$ cat src/rtl/hd44780_bus_responder_pkg.sv
// Shared types and helpers for the HD44780 bus responder.
// Latency: n/a (types, constants and pure functions only).
// Backpressure: n/a.
package hd44780_bus_responder_pkg;

    // Execution FSM states
    typedef enum logic [1:0] {
        S_IDLE  = 2'd0,
        S_EXEC  = 2'd1,
        S_CLEAR = 2'd2,
        S_BUSY  = 2'd3
    } state_t;

    // Decoded instruction class; the HD44780 selects by highest set bit
    typedef enum logic [3:0] {
        OPC_NOP   = 4'd0,
        OPC_CLEAR = 4'd1,
        OPC_HOME  = 4'd2,
        OPC_ENTRY = 4'd3,
        OPC_DISP  = 4'd4,
        OPC_SHIFT = 4'd5,
        OPC_FUNC  = 4'd6,
        OPC_CGRAM = 4'd7,
        OPC_DDRAM = 4'd8
    } opc_t;

    localparam int         LINE_LEN      = 40;
    localparam int         DDRAM_DEPTH   = 80;
    localparam logic [6:0] LINE2_BASE    = 7'h40;
    localparam logic [6:0] LINE1_LAST    = 7'h27;
    localparam logic [6:0] LINE2_LAST    = 7'h67;
    localparam logic [6:0] ONE_LINE_LAST = 7'h4F;
    localparam logic [7:0] FILL_CHAR     = 8'h20;

    // Classify a command byte by its highest set bit
    function automatic opc_t decode_cmd(input logic [7:0] b);
        opc_t op;
        casez (b)
            8'b1???????: op = OPC_DDRAM;
            8'b01??????: op = OPC_CGRAM;
            8'b001?????: op = OPC_FUNC;
            8'b0001????: op = OPC_SHIFT;
            8'b00001???: op = OPC_DISP;
            8'b000001??: op = OPC_ENTRY;
            8'b0000001?: op = OPC_HOME;
            8'b00000001: op = OPC_CLEAR;
            default:     op = OPC_NOP;
        endcase
        return op;
    endfunction

    // Map a DDRAM address to {valid, linear index}; valid=0 for holes in the map
    function automatic logic [7:0] addr_to_idx(input logic [6:0] a, input logic two);
        logic [7:0] r;
        r = 8'h00;
        if (two) begin
            if (a <= LINE1_LAST)
                r = {1'b1, a};
            else if (a >= LINE2_BASE && a <= LINE2_LAST)
                r = {1'b1, a - LINE2_BASE + 7'(LINE_LEN)};
        end else if (a <= ONE_LINE_LAST) begin
            r = {1'b1, a};
        end
        return r;
    endfunction

    // Next DDRAM address after a cursor move; an unmapped address restarts at 7'h00
    function automatic logic [6:0] step_addr(input logic [6:0] a, input logic inc, input logic two);
        logic [7:0] m;
        logic [6:0] r;
        m = addr_to_idx(a, two);
        r = 7'h00;
        if (m[7]) begin
            if (two) begin
                if (inc)
                    r = (a == LINE1_LAST) ? LINE2_BASE : (a == LINE2_LAST) ? 7'h00 : a + 7'd1;
                else
                    r = (a == LINE2_BASE) ? LINE1_LAST : (a == 7'h00) ? LINE2_LAST : a - 7'd1;
            end else begin
                if (inc)
                    r = (a == ONE_LINE_LAST) ? 7'h00 : a + 7'd1;
                else
                    r = (a == 7'h00) ? ONE_LINE_LAST : a - 7'd1;
            end
        end
        return r;
    endfunction

endpackage

$ cat src/rtl/hd44780_bus_responder_ddram.sv
// 80x8 simple dual-port display RAM: synchronous write, registered read.
// Latency: read data valid one clk after raddr; collision returns the old value.
// Backpressure: none; both ports accept every cycle, out-of-range reads return 8'h00.
module hd44780_bus_responder_ddram
    import hd44780_bus_responder_pkg::*;
(
    input  logic       clk,
    input  logic       rst_n,
    input  logic       we,
    input  logic [6:0] waddr,
    input  logic [7:0] wdata,
    input  logic [6:0] raddr,
    output logic [7:0] rdata
);

    logic [7:0] mem [DDRAM_DEPTH];

    // Write port; addresses beyond the array are silently ignored
    always_ff @(posedge clk) begin
        if (we && waddr < 7'(DDRAM_DEPTH))
            mem[waddr] <= wdata;
    end

    // Read port; non-blocking update gives read-before-write on a same-index collision
    always_ff @(posedge clk or negedge rst_n) begin
        if (!rst_n)
            rdata <= 8'h00;
        else if (raddr < 7'(DDRAM_DEPTH))
            rdata <= mem[raddr];
        else
            rdata <= 8'h00;
    end

endmodule

$ cat src/rtl/hd44780_bus_responder.sv
// Device side of the HD44780 4/8-bit LCD bus: nibble assembly, command decode, DDRAM mirror.
// Latency: strobe seen 3 clk after lcd_en falls; byte applied 1 clk later; rd_data 1 clk.
// Backpressure: none on the pins; bytes completing while busy are dropped and flagged.
module hd44780_bus_responder
    import hd44780_bus_responder_pkg::*;
#(
    parameter int CLK_HZ   = 27_000_000,
    parameter int EXEC_US  = 37,
    parameter int CLEAR_US = 1520
) (
    input  logic       clk,
    input  logic       rst_n,
    input  logic       lcd_rs,
    input  logic       lcd_rw,
    input  logic       lcd_en,
    input  logic [3:0] lcd_data,
    input  logic [6:0] rd_addr,
    output logic [7:0] rd_data,
    output logic [6:0] cursor_idx,
    output logic       disp_on,
    output logic       cursor_on,
    output logic       blink_on,
    output logic       four_bit,
    output logic       two_line,
    output logic       busy,
    output logic       timing_err,
    output logic       proto_err
);

    // Busy windows in clk cycles, counted from S_EXEC entry
    localparam logic [31:0] EXEC_CYC  = 32'((64'(CLK_HZ) * 64'(EXEC_US)) / 64'd1_000_000);
    localparam logic [31:0] CLEAR_CYC = 32'((64'(CLK_HZ) * 64'(CLEAR_US)) / 64'd1_000_000);
    // Power-up has no S_EXEC cycle, so the fill runs in front of the full clear window
    localparam logic [31:0] RESET_LIM = CLEAR_CYC + 32'(DDRAM_DEPTH) - 32'd1;

    // Pin synchronisers; en_sync[2] is the delayed copy used for edge detection
    logic [2:0] en_sync;
    logic [1:0] rs_sync;
    logic [1:0] rw_sync;
    logic [3:0] dat_s0;
    logic [3:0] dat_s1;
    logic       strobe;
    logic [7:0] byte_in;

    // Execution state
    state_t      state;
    logic [31:0] cnt;
    logic [31:0] lim;
    logic [6:0]  fill_idx;
    logic [6:0]  addr;
    logic        cg_mode;
    logic        id_inc;
    logic        phase_hi;
    logic [3:0]  hi_nib;
    logic [7:0]  cmd_byte;
    logic        cmd_rs;
    logic [7:0]  cur_map;

    // DDRAM write port
    logic       ram_we;
    logic [6:0] ram_waddr;
    logic [7:0] ram_wdata;

    // Bring the asynchronous host pins into the clk domain
    always_ff @(posedge clk or negedge rst_n) begin
        if (!rst_n) begin
            en_sync <= 3'b000;
            rs_sync <= 2'b00;
            rw_sync <= 2'b00;
            dat_s0  <= 4'h0;
            dat_s1  <= 4'h0;
        end else begin
            en_sync <= {en_sync[1:0], lcd_en};
            rs_sync <= {rs_sync[0], lcd_rs};
            rw_sync <= {rw_sync[0], lcd_rw};
            dat_s0  <= lcd_data;
            dat_s1  <= dat_s0;
        end
    end

    assign strobe  = en_sync[2] & ~en_sync[1];
    // In 8-bit mode only DB7..DB4 are wired, so the low nibble reads as zero
    assign byte_in = four_bit ? {hi_nib, dat_s1} : {dat_s1, 4'h0};
    assign cur_map = addr_to_idx(addr, two_line);
    assign busy    = (state != S_IDLE);
    // 7'h7F marks a cursor parked on an unmapped address
    assign cursor_idx = cur_map[7] ? cur_map[6:0] : 7'h7F;

    // Select between the clear fill and a host data write
    always_comb begin
        ram_we    = 1'b0;
        ram_waddr = fill_idx;
        ram_wdata = FILL_CHAR;
        if (state == S_CLEAR) begin
            ram_we = 1'b1;
        end else if (state == S_EXEC && cmd_rs && !cg_mode && cur_map[7]) begin
            ram_we    = 1'b1;
            ram_waddr = cur_map[6:0];
            ram_wdata = cmd_byte;
        end
    end

    // Nibble assembly, command execution and busy timing
    always_ff @(posedge clk or negedge rst_n) begin
        if (!rst_n) begin
            state      <= S_CLEAR;
            cnt        <= 32'd0;
            lim        <= RESET_LIM;
            fill_idx   <= 7'd0;
            addr       <= 7'h00;
            cg_mode    <= 1'b0;
            id_inc     <= 1'b1;
            phase_hi   <= 1'b1;
            hi_nib     <= 4'h0;
            cmd_byte   <= 8'h00;
            cmd_rs     <= 1'b0;
            four_bit   <= 1'b0;
            two_line   <= 1'b0;
            disp_on    <= 1'b0;
            cursor_on  <= 1'b0;
            blink_on   <= 1'b0;
            timing_err <= 1'b0;
            proto_err  <= 1'b0;
        end else begin
            // Host strobe: reads are unsupported, otherwise build up a byte
            if (strobe) begin
                if (rw_sync[1]) begin
                    proto_err <= 1'b1;
                end else if (four_bit && phase_hi) begin
                    hi_nib   <= dat_s1;
                    phase_hi <= 1'b0;
                end else begin
                    if (four_bit)
                        phase_hi <= 1'b1;
                    if (state == S_IDLE) begin
                        cmd_byte <= byte_in;
                        cmd_rs   <= rs_sync[1];
                        cnt      <= 32'd0;
                        state    <= S_EXEC;
                    end else begin
                        timing_err <= 1'b1;
                    end
                end
            end

            case (state)
                S_IDLE: begin
                end
                S_EXEC: begin
                    cnt      <= cnt + 32'd1;
                    lim      <= EXEC_CYC - 32'd1;
                    fill_idx <= 7'd0;
                    state    <= S_BUSY;
                    if (cmd_rs) begin
                        // CGRAM is not modelled: data aimed there is discarded
                        if (!cg_mode) begin
                            if (!cur_map[7])
                                proto_err <= 1'b1;
                            addr <= step_addr(addr, id_inc, two_line);
                        end
                    end else begin
                        case (decode_cmd(cmd_byte))
                            OPC_DDRAM: begin
                                addr    <= cmd_byte[6:0];
                                cg_mode <= 1'b0;
                            end
                            OPC_CGRAM: cg_mode <= 1'b1;
                            OPC_FUNC: begin
                                two_line <= cmd_byte[3];
                                if (cmd_byte[4]) begin
                                    four_bit <= 1'b0;
                                    phase_hi <= 1'b1;
                                end else if (!four_bit) begin
                                    four_bit <= 1'b1;
                                    phase_hi <= 1'b1;
                                end
                            end
                            // Display shift is not modelled; only cursor moves take effect
                            OPC_SHIFT: begin
                                if (!cmd_byte[3])
                                    addr <= step_addr(addr, cmd_byte[2], two_line);
                            end
                            OPC_DISP: begin
                                disp_on   <= cmd_byte[2];
                                cursor_on <= cmd_byte[1];
                                blink_on  <= cmd_byte[0];
                            end
                            // The shift-on-write flag is accepted but has no visible effect
                            OPC_ENTRY: id_inc <= cmd_byte[1];
                            OPC_HOME: begin
                                addr    <= 7'h00;
                                cg_mode <= 1'b0;
                                lim     <= CLEAR_CYC - 32'd1;
                            end
                            OPC_CLEAR: begin
                                addr    <= 7'h00;
                                id_inc  <= 1'b1;
                                cg_mode <= 1'b0;
                                lim     <= CLEAR_CYC - 32'd1;
                                state   <= S_CLEAR;
                            end
                            default: begin
                            end
                        endcase
                    end
                end
                S_CLEAR: begin
                    cnt      <= cnt + 32'd1;
                    fill_idx <= fill_idx + 7'd1;
                    if (fill_idx == 7'(DDRAM_DEPTH - 1))
                        state <= S_BUSY;
                end
                S_BUSY: begin
                    cnt <= cnt + 32'd1;
                    if (cnt >= lim)
                        state <= S_IDLE;
                end
                default: state <= S_IDLE;
            endcase
        end
    end

    hd44780_bus_responder_ddram u_ddram (
        .clk   (clk),
        .rst_n (rst_n),
        .we    (ram_we),
        .waddr (ram_waddr),
        .wdata (ram_wdata),
        .raddr (rd_addr),
        .rdata (rd_data)
    );

endmodule
$ cat config.mk
export PLATFORM = asap7
export DESIGN_NAME = hd44780_bus_responder
export DESIGN_NICKNAME = d
export VERILOG_FILES = /design/src/rtl/hd44780_bus_responder_pkg.sv /design/src/rtl/hd44780_bus_responder_ddram.sv /design/src/rtl/hd44780_bus_responder.sv
export SDC_FILE = /design/constraint.sdc
export NUM_CORES = 1
export LEC_CHECK = 0
export BUFFER_PORTS_ARGS = -buffer_cell BUFx4_ASAP7_75t_R
export CAP_MARGIN = 25
export CORE_MARGIN = 3
export CORE_UTILIZATION = 43
export CORNER = WC
export CTS_BUF_LIST = BUFx8_ASAP7_75t_R
export DETAILED_ROUTE_END_ITERATION = 8
export GPL_TIMING_DRIVEN = 0
export PLACE_DENSITY = 0.61
export RECOVER_POWER = 50
export REMOVE_ABC_BUFFERS = 1
export SYNTH_ARGS = -nofsm -noshare
export SYNTH_HDL_FRONTEND = slang
export SYNTH_SLANG_ARGS = --single-unit
$ cat constraint.sdc
# times in ps, capacitances in fF
create_clock -name clk -period 790 [get_ports clk]
set_clock_uncertainty 5 [all_clocks]
set_input_delay 0 -clock clk [delete_from_list [all_inputs] [get_ports clk]]
set_output_delay 0 -clock clk [all_outputs]
set_load 5 [all_outputs]
$ cat asap7_excerpts/config.mk
# Some lines of asap7/config.mk
# A value set with ?= is a default, which the design's own settings replace.
export DONT_USE_CELLS          = *x1p*_ASAP7* *xp*_ASAP7*
export DONT_USE_CELLS          += SDF* ICG*
export IO_PLACER_H             ?= M4
export IO_PLACER_V             ?= M5
export MIN_ROUTING_LAYER       ?= M2
export MIN_CLK_ROUTING_LAYER   ?= M4
export MAX_ROUTING_LAYER       ?= M7
$ cat asap7_excerpts/tech.lef
# Some lines of asap7/lef/asap7_tech_1x_201209.lef
LAYER M1
  TYPE ROUTING ;
  DIRECTION VERTICAL ;
  PITCH 0.036 ;
  WIDTH 0.018 ;
END M1
LAYER M2
  TYPE ROUTING ;
  DIRECTION HORIZONTAL ;
  WIDTH 0.018 ;
  PITCH 0.045 0.036 ;
END M2
LAYER M3
  TYPE ROUTING ;
  DIRECTION VERTICAL ;
  PITCH 0.036 ;
  WIDTH 0.018 ;
END M3
LAYER M4
  TYPE ROUTING ;
  DIRECTION HORIZONTAL ;
  PITCH 0.048 ;
  WIDTH 0.024 ;
END M4
LAYER M5
  TYPE ROUTING ;
  DIRECTION VERTICAL ;
  PITCH 0.048 ;
  WIDTH 0.024 ;
END M5
LAYER M6
  TYPE ROUTING ;
  DIRECTION HORIZONTAL ;
  PITCH 0.064 ;
  WIDTH 0.032 ;
END M6
LAYER M7
  TYPE ROUTING ;
  DIRECTION VERTICAL ;
  PITCH 0.064 ;
  WIDTH 0.032 ;
  TYPE ROUTING ;
  DIRECTION VERTICAL ;
END M7
# Some lines of asap7/lef/asap7sc7p5t_28_R_1x_220121a.lef
SITE asap7sc7p5t
  CLASS CORE ;
  SIZE 0.054 BY 0.270 ;
END asap7sc7p5t
$ cat asap7_excerpts/setRC.tcl
# Some lines of asap7/setRC.tcl
# kohm/um and fF/um, for estimates until the routed wires are extracted.
set_layer_rc -layer M2 -resistance 4.62311E-02 -capacitance 1.84542E-01
set_layer_rc -layer M3 -resistance 3.63251E-02 -capacitance 1.53955E-01
set_layer_rc -layer M4 -resistance 2.03083E-02 -capacitance 1.89434E-01
set_layer_rc -layer M5 -resistance 1.93005E-02 -capacitance 1.71593E-01
set_layer_rc -layer M6 -resistance 1.18619E-02 -capacitance 1.76146E-01
set_layer_rc -layer M7 -resistance 1.25311E-02 -capacitance 1.47030E-01
set_wire_rc -signal -resistance 3.23151E-02 -capacitance 1.73323E-01
set_wire_rc -clock -resistance 5.13971E-02 -capacitance 1.44549E-01
$ cat asap7_excerpts/cells.lib
/* An excerpt, not the whole library; the values are those that the flow read. It holds, for a
   selection of cell families, the type with the most total area after synthesis (run 1). It also
   covers part of the worst setup path after layout (run 1). Delay tables are given for some arcs of
   that path, cut to the rows and columns near its slews and loads. Where several tables fit an
   arc's edges, the slowest sets its delay; tables that set no delay on this path are left out. All
   files have the units and conditions of the first. Other cells, attributes and tables are omitted.
   */
/* asap7/lib/NLDM/asap7sc7p5t_AO_RVT_SS_nldm_211120.lib.gz */
library (asap7sc7p5t_AO_RVT_SS_nldm_211120) {
  delay_model : table_lookup;
  capacitive_load_unit (1,ff);
  leakage_power_unit : "1pW";
  time_unit : "1ps";
  voltage_unit : "1V";
  nom_temperature : 100;
  nom_voltage : 0.63;
  operating_conditions (PVT_0P63V_100C) {
    process : 1;
    temperature : 100;
    voltage : 0.63;
  }
  lu_table_template (delay_template_7x7_x1) {
    variable_1 : input_net_transition;
    variable_2 : total_output_net_capacitance;
  }
  cell (AOI211x1_ASAP7_75t_R) {
    area : 0.17496;
    pin (Y) {
      direction : output;
      function : "(!A1 * !B * !C) + (!A2 * !B * !C)";
      timing () {
        related_pin : "A1";
        timing_sense : negative_unate;
        timing_type : combinational;
        cell_fall (delay_template_7x7_x1) {
          index_1 ("40, 80, 160");
          index_2 ("0.72, 1.44, 2.88");
          values ( \
            "29.0513, 35.7462, 48.6161", \
            "37.3267, 45.2822, 59.1194", \
            "50.3652, 59.7646, 76.7004" \
          );
        }
      }
    }
    pin (A1) {
      direction : input;
      capacitance : 0.760731;
      rise_capacitance : 0.758134;
      fall_capacitance : 0.760731;
    }
    pin (A2) {
      direction : input;
      capacitance : 0.842862;
      rise_capacitance : 0.833361;
      fall_capacitance : 0.842862;
    }
    pin (B) {
      direction : input;
      capacitance : 0.820116;
      rise_capacitance : 0.811382;
      fall_capacitance : 0.820116;
    }
    pin (C) {
      direction : input;
      capacitance : 0.904409;
      rise_capacitance : 0.904409;
      fall_capacitance : 0.901558;
    }
  }
}
/* asap7/lib/NLDM/asap7sc7p5t_OA_RVT_SS_nldm_211120.lib.gz */
library (asap7sc7p5t_OA_RVT_SS_nldm_211120) {
  lu_table_template (delay_template_7x7_x1) {
    variable_1 : input_net_transition;
    variable_2 : total_output_net_capacitance;
  }
  cell (OA21x2_ASAP7_75t_R) {
    area : 0.10206;
    leakage_power () {
      value : 2495.68;
    }
    pin (Y) {
      direction : output;
      function : "(A1 * B) + (A2 * B)";
      timing () {
        related_pin : "A2";
        timing_sense : positive_unate;
        timing_type : combinational;
        cell_fall (delay_template_7x7_x1) {
          index_1 ("80, 160, 320");
          index_2 ("1.44, 2.88, 5.76");
          values ( \
            "56.8295, 62.3002, 71.2346", \
            "70.5312, 76.339, 85.5369", \
            "88.6394, 95.0506, 104.884" \
          );
        }
      }
      timing () {
        related_pin : "B";
        timing_sense : positive_unate;
        timing_type : combinational;
        when : "(A1 * !A2)";
        cell_rise (delay_template_7x7_x1) {
          index_1 ("20, 40, 80, 160");
          index_2 ("1.44, 2.88, 5.76");
          values ( \
            "35.238, 41.0318, 51.1656", \
            "40.1875, 45.9779, 56.11", \
            "48.4416, 54.4008, 64.7197", \
            "60.4605, 66.692, 77.1917" \
          );
        }
      }
    }
    pin (A1) {
      direction : input;
      capacitance : 0.513005;
      rise_capacitance : 0.508331;
      fall_capacitance : 0.513005;
    }
    pin (A2) {
      direction : input;
      capacitance : 0.542924;
      rise_capacitance : 0.542924;
      fall_capacitance : 0.542145;
    }
    pin (B) {
      direction : input;
      capacitance : 0.531608;
      rise_capacitance : 0.531608;
      fall_capacitance : 0.525547;
    }
  }
}
/* asap7/lib/NLDM/asap7sc7p5t_SEQ_RVT_SS_nldm_220123.lib */
library (asap7sc7p5t_SEQ_RVT_SS_nldm_220123) {
  lu_table_template (delay_template_7x7) {
    variable_1 : input_net_transition;
    variable_2 : total_output_net_capacitance;
  }
  cell (DFFASRHQNx1_ASAP7_75t_R) {
    area : 0.37908;
    pin (QN) {
      direction : output;
      function : "IQN";
      timing () {
        related_pin : "CLK";
        timing_sense : non_unate;
        timing_type : rising_edge;
        cell_rise (delay_template_7x7) {
          index_1 ("10, 20, 40");
          index_2 ("2.88, 5.76, 11.52");
          values ( \
            "98.8772, 121.191, 159.987", \
            "102.605, 124.919, 163.711", \
            "109.524, 131.846, 170.7" \
          );
        }
      }
    }
    pin (CLK) {
      direction : input;
      capacitance : 0.433982;
      rise_capacitance : 0.433982;
      fall_capacitance : 0.433396;
    }
    pin (D) {
      direction : input;
      capacitance : 0.527811;
      rise_capacitance : 0.527811;
      fall_capacitance : 0.521693;
    }
    pin (RESETN) {
      direction : input;
      capacitance : 0.704025;
      rise_capacitance : 0.704025;
      fall_capacitance : 0.701066;
    }
    pin (SETN) {
      direction : input;
      capacitance : 1.02641;
      rise_capacitance : 1.02641;
      fall_capacitance : 1.0259;
    }
    ff (IQN,IQNN) {
      clear : "!SETN";
      clocked_on : "CLK";
      next_state : "!D";
      preset : "!RESETN";
    }
  }
  cell (DFFHQNx1_ASAP7_75t_R) {
    area : 0.2916;
    leakage_power () {
      value : 3148.24;
    }
    pin (QN) {
      direction : output;
      function : "IQN";
    }
    pin (CLK) {
      direction : input;
      capacitance : 0.446638;
      rise_capacitance : 0.446567;
      fall_capacitance : 0.446638;
    }
    pin (D) {
      direction : input;
      capacitance : 0.524726;
      rise_capacitance : 0.524726;
      fall_capacitance : 0.518657;
    }
    ff (IQN,IQNN) {
      clocked_on : "CLK";
      next_state : "!D";
    }
  }
}
/* asap7/lib/NLDM/asap7sc7p5t_SIMPLE_RVT_SS_nldm_211120.lib.gz */
library (asap7sc7p5t_SIMPLE_RVT_SS_nldm_211120) {
  lu_table_template (delay_template_7x7_x1) {
    variable_1 : input_net_transition;
    variable_2 : total_output_net_capacitance;
  }
  cell (NAND2x1_ASAP7_75t_R) {
    area : 0.08748;
    leakage_power () {
      value : 1019.9;
    }
    pin (Y) {
      direction : output;
      function : "(!A) + (!B)";
      timing () {
        related_pin : "B";
        timing_sense : negative_unate;
        timing_type : combinational;
        cell_rise (delay_template_7x7_x1) {
          index_1 ("160, 320");
          index_2 ("0.72, 1.44");
          values ( \
            "41.2719, 53.0757", \
            "56.4957, 71.9807" \
          );
        }
      }
    }
    pin (A) {
      direction : input;
      capacitance : 0.924899;
      rise_capacitance : 0.924899;
      fall_capacitance : 0.89242;
    }
    pin (B) {
      direction : input;
      capacitance : 0.924444;
      rise_capacitance : 0.924352;
      fall_capacitance : 0.924444;
    }
  }
  cell (OR4x1_ASAP7_75t_R) {
    area : 0.10206;
    pin (Y) {
      direction : output;
      function : "(A) + (B) + (C) + (D)";
      timing () {
        related_pin : "B";
        timing_sense : positive_unate;
        timing_type : combinational;
        cell_fall (delay_template_7x7_x1) {
          index_1 ("80, 160, 320");
          index_2 ("11.52, 23.04, 46.08");
          values ( \
            "131.176, 187.468, 298.966", \
            "144.554, 201.183, 312.567", \
            "165.344, 222.549, 334.694" \
          );
        }
      }
    }
    pin (A) {
      direction : input;
      capacitance : 0.553988;
      rise_capacitance : 0.553988;
      fall_capacitance : 0.55117;
    }
    pin (B) {
      direction : input;
      capacitance : 0.50988;
      rise_capacitance : 0.503481;
      fall_capacitance : 0.50988;
    }
    pin (C) {
      direction : input;
      capacitance : 0.505853;
      rise_capacitance : 0.497947;
      fall_capacitance : 0.505853;
    }
    pin (D) {
      direction : input;
      capacitance : 0.524946;
      rise_capacitance : 0.515291;
      fall_capacitance : 0.524946;
    }
  }
}
### Word-level counts from Yosys, hierarchy flattened

Memories as Yosys holds them, arrays and structs flattened.
Index checks and enable logic that the tools add are counted.

| storage, ports and cells | value |
|---|---|
| word-level logic and storage cells | 177 |
| memories | 1 |
| bits of input ports | 16 |
| bits in registers | 126 |
| memory bits (writable) | 640 |

Memory list:

| name | words | width | rd ports | clocked after memory_dff | wr ports | RTL line | text |
|---|---|---|---|---|---|---|---|
| u_ddram.mem | 80 | 8 | 1 | 0 | 1 | hd44780_bus_responder_ddram.sv:16 | `logic [7:0] mem [DDRAM_DEPTH];` |

| cells by class | value |
|---|---|
| muxes and demuxes | 78 |
| bitwise logic cells | 6 |
| $add $sub $neg | 6 |
| eq/ne operators | 27 |
| reductions and logical operators | 28 |
| magnitude comparators | 7 |

Operators by type and width:

| cell | count |
|---|---|
| 32-bit two-way mux | 5 |
| 7-bit two-way mux | 20 |
| 8-bit two-way mux | 15 |
| 32-bit by 1-bit adder with 32-bit output, second input constant | 1 |
| 32-bit >= comparator | 1 |
| 16-bit two-way mux | 2 |
| 4-bit one-hot mux with 8 select lines | 1 |
| 7-bit equality test, second input constant | 4 |
| 1-bit two-way mux | 22 |
| 7-bit one-hot mux with 3 select lines | 1 |
| 4-bit by 3-bit equality test with 1-bit output, second input constant | 4 |
| 4-bit AND reduction | 4 |
| 3-bit AND reduction | 5 |
| 7-bit by 1-bit adder with 7-bit output, second input constant | 2 |
| 7-bit less-or-equal comparator, second input constant | 2 |
| 7-bit less-than comparator, second input constant | 2 |
| 7-bit one-hot mux with 2 select lines | 1 |
| 2-bit two-way mux | 6 |
| 2-bit nonzero test | 6 |
| 4-bit by 1-bit equality test with 1-bit output, second input constant | 2 |
| 4-bit by 2-bit equality test with 1-bit output, second input constant | 2 |
| 8-bit by 1-bit equality test with 1-bit output, second input constant | 1 |
| 4-bit two-way mux | 2 |
| 7-bit by 6-bit adder with 7-bit output, second input constant | 1 |
| 25 further kinds | 40 |

### Longest topological paths before layout

Gate-level depths: netlist (run 1).

| depth | value |
|---|---|
| depth after elaboration | 13 |
| mapped depth | 13 |
| gate-level depth less buffers | 7 |

### By module

From an unflattened synthesis (run 1), not the netlist that was laid out.

| second synthesis, totals | value |
|---|---|
| cell total of the unflattened synthesis | 4071 |
| area, all modules | 517.954 µm² |

By module, submodules not included:

| module | instances | cells an instance | seq. area each (µm²) | area an instance (µm²) |
|---|---|---|---|---|
| hd44780_bus_responder_ddram | 1 | 3470 | 189.657 | 438.114 |
| hd44780_bus_responder | 1 | 601 | 34.496 | 79.840 |

### Least setup slack after synthesis (run 1)

OpenSTA, ideal clock, no wires.

| path | value |
|---|---|
| path kind | register to register |
| start point | register addr[4] |
| end point | memory u_ddram.mem[33][7] |
| cell stages (with the launch flop) | 13 |
| data arrival time | 620.0 ps |
| buffers on the path | 5 |
| period minus slack after synthesis | 653.3 ps |
| setup time | 28.4 ps |
| setup slack | 136.7 ps |
| cells stage by stage | DFFASRHQNx1 > BUFx4f > AND2x2 > OR3x1 > AND2x2 > BUFx3 > AO221x1 > BUFx2 > OR5x1 > BUFx3 > BUFx3 > NAND2x1 > OA21x2 |

| between the ends | value |
|---|---|
| cells in the longest elaborated chain, start to end | 12 |
| elaborated cells between the ends (all ways) | 22 |
| classes of those cells | 2 x add/sub; 5 x order compare; 12 x mux; 3 x reduce/logical |

Ends and longest elaborated chain:

| item | RTL line | text |
|---|---|---|
| from (decl) | hd44780_bus_responder.sv:50 | `logic [6:0] addr;` |
| from (signal assigned) | hd44780_bus_responder.sv:159 | `addr <= step_addr(addr, id_inc, two_line);` |
| from (signal assigned) | hd44780_bus_responder.sv:164 | `addr <= cmd_byte[6:0];` |
| from (signal assigned) | hd44780_bus_responder.sv:181 | `addr <= step_addr(addr, cmd_byte[2], two_line);` |
| branches (longest 4 deep; another with 7-bit subtractor) | - |  |
| 8-bit two-way mux * | - |  |
| 1-bit logical AND | hd44780_bus_responder.sv:96 | `end else if (state == S_EXEC && cmd_rs && !cg_mode && cur_map[7]) begin` |
| 7-bit two-way mux | hd44780_bus_responder.sv:96 |  |
| 7-bit two-way mux | hd44780_bus_responder.sv:94 | `if (state == S_CLEAR) begin` |
| 7-bit less-than comparator | hd44780_bus_responder_ddram.sv:20 | `if (we && waddr < 7'(DDRAM_DEPTH))` |
| 1-bit logical AND | hd44780_bus_responder_ddram.sv:20 |  |
| 1-bit two-way mux | hd44780_bus_responder_ddram.sv:20 |  |
| 1-bit two-way mux (not written as such) | hd44780_bus_responder_ddram.sv:21 | `mem[waddr] <= wdata;` |
| to (decl) | hd44780_bus_responder_ddram.sv:16 |  |

Every way passes the cells marked *.

### Final worst setup path (run 1)

| path | value |
|---|---|
| start point | register addr[3] |
| end point | memory u_ddram.mem[55][0] |

The elaborated chain is that of the path after synthesis.

### The excerpt's cells in the synthesized netlist (run 1)

Cells by type:

| library cell | count | area (µm²) |
|---|---|---|
| DFFHQNx1 | 640 | 186.624 |
| NAND2x1 | 779 | 68.147 |
| OA21x2 | 579 | 59.093 |
| DFFASRHQNx1 | 99 | 37.529 |
| OR4x1 | 80 | 8.165 |
| AOI211x1 | 4 | 0.700 |
| types not in the excerpt (38) | 1924 | 175.558 |
| total | 4105 | 535.815 |

### Worst setup path after layout (run 1), arc by arc

With extracted wires. A load is pins plus wire; the timer also models wire resistance, so a delay can differ from the table's value at that load.

| start of the path | value |
|---|---|
| path kind | register to register |
| clock arrival at the launching flip-flop | 144.9 ps |

Arcs:

| library cell | pins | edge in and out | input wire delay (ps) | slew at the input (ps) | fanout | load capacitance (fF) | arc delay (ps) | output arrival (ps) |
|---|---|---|---|---|---|---|---|---|
| DFFASRHQNx1 | CLK -> QN | rise -> rise | 0.0 | 23.6 | 5 | 4.88 | 118.9 | 263.8 |
| AOI211x1 | A1 -> Y | rise -> fall | 1.0 | 93.1 | 1 | 0.84 | 40.8 | 305.7 |
| OR5x2 | E -> Y | fall -> fall | 0.1 | 44.2 | 18 | 12.76 | 136.3 | 442.1 |
| OA21x2 | A2 -> Y | fall -> fall | 3.0 | 95.6 | 4 | 3.36 | 66.3 | 511.3 |
| AO221x1 | C -> Y | fall -> fall | 0.7 | 30.3 | 16 | 16.19 | 125.6 | 637.6 |
| OR4x1 | B -> Y | fall -> fall | 9.9 | 188.2 | 16 | 15.03 | 161.7 | 809.2 |
| NAND2x1 | B -> Y | fall -> rise | 8.0 | 178.1 | 1 | 0.59 | 40.8 | 857.9 |
| OA21x2 | B -> Y | rise -> rise | 0.0 | 47.5 | 1 | 0.73 | 38.8 | 896.8 |

| end of the path | value |
|---|---|
| data arrival time | 896.9 ps |
| data required time | 901.9 ps |
| setup slack | 5.0 ps |

==> flow_metrics.tcl, run 1 <==
set metrics [dict create \
    outcome "completed" \
    grt_overflow 0 \
    worstPathArrival_ps 897 \
    total_power_mw 3.13 \
    slowest_delay_ps 162 \
    placed_cell_area_um2 533 \
    path_cells "AOI211x1 -> OR5x2 -> OA21x2 -> AO221x1 -> OR4x1 -> NAND2x1 -> OA21x2" \
    ys_seq_elements 739 \
    p_int_mw 2.22 \
    syn2layout_area_growth_pct 5.23 \
    wl_m2_um 5050 \
    min_path_type "input port to async pin" \
    start_util 0.436 \
    power.share.clock 0.234 \
    clkLatencyLatePin_ps 146 \
    cts_buffers 96 \
    crit_fanout 18 \
    dp_slack_ps -171 \
    antennaDiodeCount 0 \
    io_pins 39 \
    fin_area_um2 564 \
    power_density_nw_per_um2 5560 \
    portBuffers 38 \
    avgRoutedWirePerCell_um 2.71 \
    min_period_ps 785 \
    cts.htree.levels 3 \
    worstMarginPinSlew_ps 316 \
    routabilityCongestion 0.573 \
    required_ps 902 \
    ir_drop_mv 1.82 \
    fillers 6134 \
    fp.dieArea_um2 1710 \
    wl_m3_um 6000 \
    clk_pin_slew_ps 24 \
    hold_viol 0 \
    wl_m4_um 973 \
    die_w_um 41.3 \
    switching_share 0.290 \
    cts_tree "built" \
    yosysTopAreaCellShare 0.348 \
    cts.sinks 739 \
    ys_seq_area_frac 0.418 \
    combPwrFrac 0.311 \
    clk_root_buffer_cell "BUFx8" \
    core_um2 1230 \
    dp_hpwl_um 7990 \
    fp.dieH_um 41.3 \
    sequentialPowerShare 0.454 \
    grt_max_degree 92 \
    hold_slack_ps 8.87 \
    synth_cells 4105 \
    drive_gt1_frac 0.337 \
    crit_type "register to register" \
    setup_viol 0 \
    p_leak_nw 7170 \
    synthArstFlopShare 0.134 \
    ys_warn_count 1 \
    synth_area_leader_cell "DFFHQNx1" \
    grt_pass1_wl_um 18100 \
    slowest_stage "OR4x1" \
    setup.worst_path.end_class "register" \
    cp_top_family "simple AND/OR/NAND/NOR gates" \
    clock_path_buffers 3 \
    dr_total_vias 36600 \
    synth_area_leaders "DFFHQNx1 (35%), NAND2x1 (13%), OA21x2 (11%)" \
    firstDrtPassIters 4 \
    syn_area_per_cell_um2 0.131 \
    nets 4127 \
    postRouteAntennaNets 0 \
    power.net_switching_mw 0.910 \
    route.detailed.drc 0 \
    drt_iter0_drc 745 \
    dr.max_layer_used "M5" \
    path_buf_inv 0 \
    fin_ws_ps 5.04 \
    wl_um 12200 \
    slew_headroom 0.0130 \
    std_cell_rows 129 \
    cp-start-kind "register" \
    via_per_inst 8.11 \
    max_freq_mhz 1270 \
    ys_types 44 \
    grt_pass1_vias 31100 \
    ys.flop_type "DFFHQNx1" \
    path_common_cell "OA21x2" \
    fin_crit_sh 0.994 \
    slew_viol_final 0 \
    netlist_area_um2 536 \
    fin_util 0.459 \
    grt_usage 0.0832 \
    maxCapViolCount 0 \
]
==> power by group through the flow <==
stage | logic [mW] | registers (mW) | clock network [mW]
finish | 0.975 | 1.42 | 0.735
global route | 1.02 | 1.44 | 0.774
CTS | 0.970 | 1.42 | 0.742
detailed placement | 0.939 | 1.46 | 0
global placement | 0.926 | 1.46 | 0
floorplan | 0.799 | 1.44 | 0
==> timing repair <==
item,CTS,global route
gates resized for setup,53,3
pin swaps,0,9
endpoints found under the hold margin,114,0
hold buffers,54,0
setup buffers,19,10
endpoints found under the setup margin,640,123
==> logic make-up after synthesis <==
logic type / after synthesis / share of synthesized area
flip-flops: 739 / 0.418
AO/OA/AOI/OAI: 1281 / 0.254
AND/OR/NAND/NOR: 1392 / 0.233
other: 1 / 0.0000816
XOR/XNOR: 7 / 0.00210
buffers and inverters: 685 / 0.0925
==> worst reg2reg max path, delay by kind of cell, from the launching register on <==
kind             cells  stage delay (ps)
AND/OR/NAND/NOR      3              357
AO/OA/AOI/OAI        4              276
flip-flops           1              119
==> area by class of cell <==
cell class / count / area (µm²) / area share
Inverter: 282 / 12.4 / 0.0220
Sequential cell: 739 / 224 / 0.398
Clock buffer: 119 / 20.8 / 0.0369
Tap cell: 323 / 9.42 / 0.0167
Tie cell: 99 / 4.33 / 0.00768
Timing Repair Buffer: 213 / 26.7 / 0.0474
Clock inverter: 60 / 3.11 / 0.00551
Multi-Input combinational cell: 2680 / 263 / 0.466
==> Yosys cell counts (36+ instances only) <==
library cell,instances
AND2x2,139
AND3x1,87
AO21x1,279
AO221x1,39
AO22x1,44
BUFx2,230
BUFx3,88
BUFx6f,76
DFFASRHQNx1,99
DFFHQNx1,640
INVx1,280
NAND2x1,779
NOR2x1,99
OA211x2,230
OA21x2,579
OAI21x1,39
OR2x2,36
OR3x1,117
OR4x1,80
==> placed cells by master, fill, tap and decap left out, drive strengths merged <==
| cell | n |
|---|---|
| XNOR2 | 4 |
| OA211 | 230 |
| AO33 | 5 |
| TIEHI | 99 |
| AOI211 | 4 |
| AOI21 | 30 |
| DFFASRHQN | 99 |
| NAND3 | 2 |
| AO211 | 2 |
| XOR2 | 3 |
| AO221 | 40 |
| AND4 | 13 |
| OR2 | 36 |
| INV | 342 |
| OA21 | 579 |
| BUF | 332 |
| NOR2 | 99 |
| OA33 | 2 |
| OAI21 | 39 |
| AO21 | 282 |
| OA22 | 1 |
| AO222 | 3 |
| NOR3 | 8 |
| AND3 | 87 |
| OAI22 | 11 |
| AO32 | 4 |
| OA222 | 1 |
| OR4 | 80 |
| AO22 | 44 |
| NAND2 | 779 |
| DFFHQN | 640 |
| OR5 | 30 |
| OR3 | 117 |
| AOI22 | 4 |
| AND5 | 2 |
| AND2 | 139 |
==> per-stage QoR <==
stage	TNS [ps]	std cells
after floorplan	-14662	3800
after global placement	-156467	4161
after detailed placement	-75762	4253
after CTS	0	4505
after global routing	-5.35	4515
final	0	4515
==> state kept, by name (all words and copies together) (netlist names), 3 cells and up <==
signal / cells
dat_s1: 4
cnt: 32
u_ddram.mem: 640
dat_s0: 4
hi_nib: 4
u_ddram.rdata: 8
addr: 7
cmd_byte: 8
en_sync: 3
lim: 5
fill_idx: 7
==> path summary, 6_finish.rpt <==
path	startpoint	slack, ps	cells after the start	endpoint
worst max-delay path	addr[3]	5	7	u_ddram.mem[55][0]
worst min-delay path	rst_n	9	6	dat_s0[2]
worst max register to register	addr[3]	5	7	u_ddram.mem[55][0]
worst min register to register	dat_s0[3]	59	1	dat_s1[3]
max in group asynchronous	rst_n	305	8	state[1]
min in group clk	lcd_data[0]	18	7	dat_s0[0]
==> routing by layer <==
layer,vias to the layer above,GRT usage
M1,13800,-
M2,20900,0.198
M3,1668,0.169
M4,201,0.0226
M5,0,0.0121
M6,0,0
M7,-,0
Note: power is estimated with default switching activity, not from simulation.
==> inputs of run 2 (changes only) <==
PLACE_DENSITY = unset   (was 0.61)
PLACE_DENSITY_LB_ADDON = 0.12   (was unset)
==> run 2 against run 1 <==
Net effect:
- total power is essentially flat
- global-route usage grew 0.36 points
- first-iteration DRC count grew 7.1%
- via count shrank 0.46%
- cell area is essentially flat
- combinational power is essentially flat
- non-clock buffer count is the same
- maximum frequency grew 0.31%
- count of clock-buffer cells in the layout shrank 1
- cell count shrank 0.18%
- wire length grew 4.1%
- worst setup slack gained 2.4 ps
- critical path type unchanged
==> flow_metrics.tcl, run 2 (synthesis results as in run 1) <==
set metrics [dict create \
    outcome "completed" \
    clock_path_buffers 3 \
    wl_um 12800 \
    cts.sinks 739 \
    worstHoldPathCells 7 \
    tns_ps 0 \
    path_cells "BUFx2 -> AND2x2 -> OR3x1 -> AND2x2 -> AO221x2 -> OR5x1 -> NAND2x1 -> OA21x2" \
    slowest_stage "OR5x1" \
    hold_viol 0 \
    core_um2 1230 \
    power_density_nw_per_um2 5560 \
    p_leak_nw 7180 \
    slew_viol_final 0 \
    rsz0062_at_grt "no" \
    required_ps 902 \
    ff_latch_area_um2 224 \
    worstMarginPinSlew_ps 311 \
    largest_register "u_ddram.mem" \
    reg_top3 "u_ddram.mem x640, cnt x32" \
    min_period_ps 783 \
    slowest_delay_ps 163 \
    r2r_cells 8 \
    fillers 6267 \
    die_w_um 41.3 \
    min_path_type "input port to register" \
    grt_pass1_wl_um 18700 \
    cts.htree.levels 3 \
    max_freq_mhz 1280 \
    total_power_mw 3.13 \
    wl_m4_um 841 \
    grt_pass1_vias 31000 \
    drive_gt1_frac 0.341 \
    grt_usage 0.0868 \
    cp-start-kind "register" \
    crit_fanout 16 \
    setup_viol 0 \
    route.detailed.drc 0 \
    path_common_cell "AND2x2" \
    postRouteAntennaNets 0 \
    dr_total_vias 36400 \
    std_cell_rows 129 \
    clk_root_buffer_cell "BUFx8" \
    worstPathArrival_ps 895 \
    wl_m2_um 5580 \
    fin_crit_sh 0.991 \
    io_pins 39 \
    grt_max_degree 98 \
    syn2layout_area_growth_pct 5.17 \
    dp.cells 4261 \
    fp.dieArea_um2 1710 \
    multi_input_area_um2 263 \
    drt_iter0_drc 798 \
    setup.worst_path.end_class "register" \
    mostFrequentLayoutCell "NAND2x1" \
    routabilityCongestion 0.565 \
    firstDrtPassIters 5 \
    via_per_inst 8.08 \
    clkLatencyLatePin_ps 142 \
    antennaDiodeCount 0 \
    maxCapViolCount 0 \
    wl_m3_um 6070 \
    fin_util 0.459 \
    final-instance-count-excl-fill 4507 \
    mostFrequentLayoutCells "NAND2x1 (778), DFFHQNx1 (640), OA21x2 (579)" \
    avgRoutedWirePerCell_um 2.83 \
    ir_drop_mv 1.66 \
    slew_headroom 0.0268 \
    cts_tree "built" \
    fp.dieH_um 41.3 \
    largest_register_ffs 640 \
    hold_slack_ps 22.4 \
    dp_hpwl_um 8430 \
    nets 4127 \
    cts_buffers 96 \
    grt_overflow 0 \
    start_util 0.436 \
    crit_type "register to register" \
    portBuffers 38 \
    clk_pin_slew_ps 24 \
]
## run 2: power by group
part / total [mW] / switching [mW] / internal [mW]
sequential: 1.43 / 0.162 / 1.26
combinational: 0.973 / 0.423 / 0.546
clock: 0.732 / 0.326 / 0.406
## run 2: layer usage
| metal | GRT usage | share of wire |
|---|---|---|
| M2 | 0.217 | 0.44 |
| M3 | 0.173 | 0.48 |
| M4 | 0.0169 | 0.066 |
| M5 | 0.0137 | 0.020 |
| M6 | 0 | 0 |
| M7 | 0 | 0 |
## run 2: metrics by stage
| step | setup WS, ps | instance area [µm²] |
|---|---|---|
| final | 7.44 | 564 |
| after CTS | 1.15 | 564 |
| after global routing | 0.967 | 564 |
| after detailed placement | -143 | 534 |
| after global placement | -1203 | 516 |
| after floorplan | -199 | 503 |
## run 2: worst paths after layout
kind | from | endpoint | slack (ps)
setup / recovery | addr[5] | u_ddram.mem[3][1] | 7
hold / removal | lcd_data[3] | dat_s0[3] | 22
setup reg to reg | addr[5] | u_ddram.mem[3][1] | 7
hold reg to reg | rw_sync[0] | rw_sync[1] | 61
max in group asynchronous | rst_n | id_inc | 543
min in group asynchronous | rst_n | addr[3] | 75
## run 2: area by class of cell
| class | instances | share of cell area |
|---|---|---|
| Tap cell | 323 | 0.0167 |
| Timing Repair Buffer | 213 | 0.0473 |
| Clock inverter | 53 | 0.00510 |
| Inverter | 282 | 0.0220 |
| Multi-Input combinational cell | 2680 | 0.467 |
| Tie cell | 99 | 0.00768 |
| Clock buffer | 118 | 0.0366 |
| Sequential cell | 739 | 0.398 |
## run 2: critical path: cells and delay by family (launching register included)
| family | cells | cell delay, ps |
|---|---|---|
| flip-flops | 1 | 128 |
| buffers and inverters | 1 | 50 |
| AO/OA/AOI/OAI | 2 | 146 |
| AND/OR/NAND/NOR | 5 | 417 |
## run 2: what timing repair did
item / 4_1_cts / 5_1_grt
setup endpoints to repair: 640 / 224
pin swaps: 0 / 4
hold buffers: 56 / 0
hold endpoints to repair: 114 / 0
setup buffers: 13 / 6
==> inputs of run 3 (changes only) <==
MAX_ROUTING_LAYER = M5   (was unset)
REMOVE_ABC_BUFFERS = unset   (was 1)
==> run 3 against run 2 <==
Net effect:
- total power grew 3.6%
- highest routed layer unchanged
- hold slack got worse by 8.4 ps
- die area unchanged
- non-clock buffer count is 285 higher
- count of clock-buffer cells in the layout increased by 11
- register-to-register slack better by 11 ps
- cell count increased by 6.5%
- clock power increased by 5.6%
- wire length up 28%
- sequential share of layout area shrank 1.1 points
==> flow_metrics.tcl, run 3 (synthesis results as in run 1) <==
set metrics [dict create \
    slew_viol_final 0 \
    core_um2 1230 \
    crit_path_start "state[0]" \
    dp_hpwl_um 11600 \
    portBuffers 37 \
    fp.dieH_um 41.3 \
    io_pins 39 \
    tns_ps 0 \
    avgRoutedWirePerCell_um 3.41 \
    r2r_cells 12 \
    route.detailed.drc 0 \
    ctsHoldBuffers 56 \
    mostFrequentLayoutCell "NAND2x1" \
    slew_headroom 0.0625 \
    crit_fanout 10 \
    reg2reg_from "state[0]" \
    nets 4411 \
    worstMarginPinSlew_ps 300 \
    setup.worst_path.end_class "register" \
    cp-start-kind "register" \
    cts_tree "built" \
    start_util 0.436 \
    rrSetupSlack_ps 19 \
    max_freq_mhz 1300 \
    via_per_inst 8.28 \
    maxCapViolCount 0 \
    die_w_um 41.3 \
    fp.dieArea_um2 1710 \
    drt_iter0_drc 893 \
    total_power_mw 3.24 \
    critPathCapture "u_ddram.mem[38][7]" \
    reg_top3 "u_ddram.mem x640, cnt x32" \
    clkLatencyLatePin_ps 148 \
    wl_um 16400 \
    cts_buffers 95 \
    rsz0062_at_grt "no" \
    required_ps 906 \
    grt_pass1_wl_um 22600 \
    timing.rr.end "u_ddram.mem[38][7]" \
    dp_slack_ps 38.7 \
    power_density_nw_per_um2 5590 \
    std_cell_rows 129 \
    antennaDiodeCount 0 \
    hold_slack_ps 14.1 \
    drive_gt1_frac 0.369 \
    min_period_ps 771 \
    cts.htree.levels 3 \
    syn2layout_area_growth_pct 8.30 \
    worstPathArrival_ps 888 \
    grt_overflow 0 \
    largest_register "u_ddram.mem" \
    crit_type "register to register" \
    clk_pin_slew_ps 24 \
    ir_drop_mv 1.70 \
    fillers 6554 \
    hold_viol 0 \
    dp.cells 4565 \
    largest_register_ffs 640 \
    fin_crit_sh 0.977 \
    cts_setup_buffers 0 \
    clock_path_buffers 3 \
    postRouteAntennaNets 0 \
    fin_ws_ps 18.5 \
    cts.sinks 739 \
    outcome "completed" \
    min_path_type "input port to async pin" \
    clk_root_buffer_cell "BUFx8" \
    mostFrequentLayoutCells "NAND2x1 (779), DFFHQNx1 (640), OA21x2 (579)" \
    firstDrtPassIters 4 \
    final-instance-count-excl-fill 4799 \
    grt_max_degree 42 \
    p_leak_nw 7360 \
    grt_usage 0.144 \
    grt_pass1_vias 33500 \
    routabilityCongestion 0.716 \
    dr_total_vias 39700 \
    ctsResizeCount 0 \
    setup_viol 0 \
]
## run 3: where the power goes
group          total [mW]  switching [mW]  internal [mW]
Sequential           1.43           0.165           1.26
Combinational        1.04           0.463          0.573
Clock               0.773           0.333          0.440
## run 3: worst min path at each step
stage                     cells after the start          endpoint  slack, ps         from
after floorplan                               0            id_inc        -48        rst_n
after global placement                        1         dat_s0[2]         14  lcd_data[2]
after detailed placement                      1         dat_s0[2]         14  lcd_data[2]
after CTS                                     7  u_ddram.rdata[6]          3   rd_addr[6]
after global routing                          7  u_ddram.rdata[6]          5   rd_addr[6]
final                                         8           lim[13]         14        rst_n
## run 3: stage by stage
stage / utilization / area, µm²
2_1_floorplan: - / 540
3_3_place_gp: 0.451 / 553
3_5_place_dp: 0.451 / 554
4_1_cts: 0.475 / 583
5_1_grt: 0.472 / 580
6_report: 0.472 / 580
## run 3: area by class of cell
type                    instances  area [µm²]  area share
multi-input cells            2680         262       0.452
flip-flops and latches        739         224       0.386
plain buffers                 403        34.9      0.0601
clock buffers                 129        22.6      0.0389
inverters                     282        12.3      0.0213
well taps                     323        9.42      0.0162
repair buffers                 95        8.00      0.0138
tie cells                      99        4.33     0.00746
clock inverters                49        2.52     0.00435
## run 3: routing by layer
metal | wire length [µm] | share of wire | track usage
M7 | 0 | 0 | -
M6 | 0 | 0 | -
M5 | 366 | 0.022 | 0.0181
M4 | 1530 | 0.094 | 0.0324
M3 | 7740 | 0.47 | 0.220
M2 | 6730 | 0.41 | 0.267
## run 3: worst max-delay path: stages, from the launching register on
cell and delay [ps]:
DFFASRHQNx1 86, BUFx3 47, INVx1 61, AND5x2 90
AND2x2 41, BUFx3 39, AOI21x1 50, BUFx2 75
OR5x1 73, BUFx2 50, BUFx2 61, NAND2x1 25
OA21x2 34
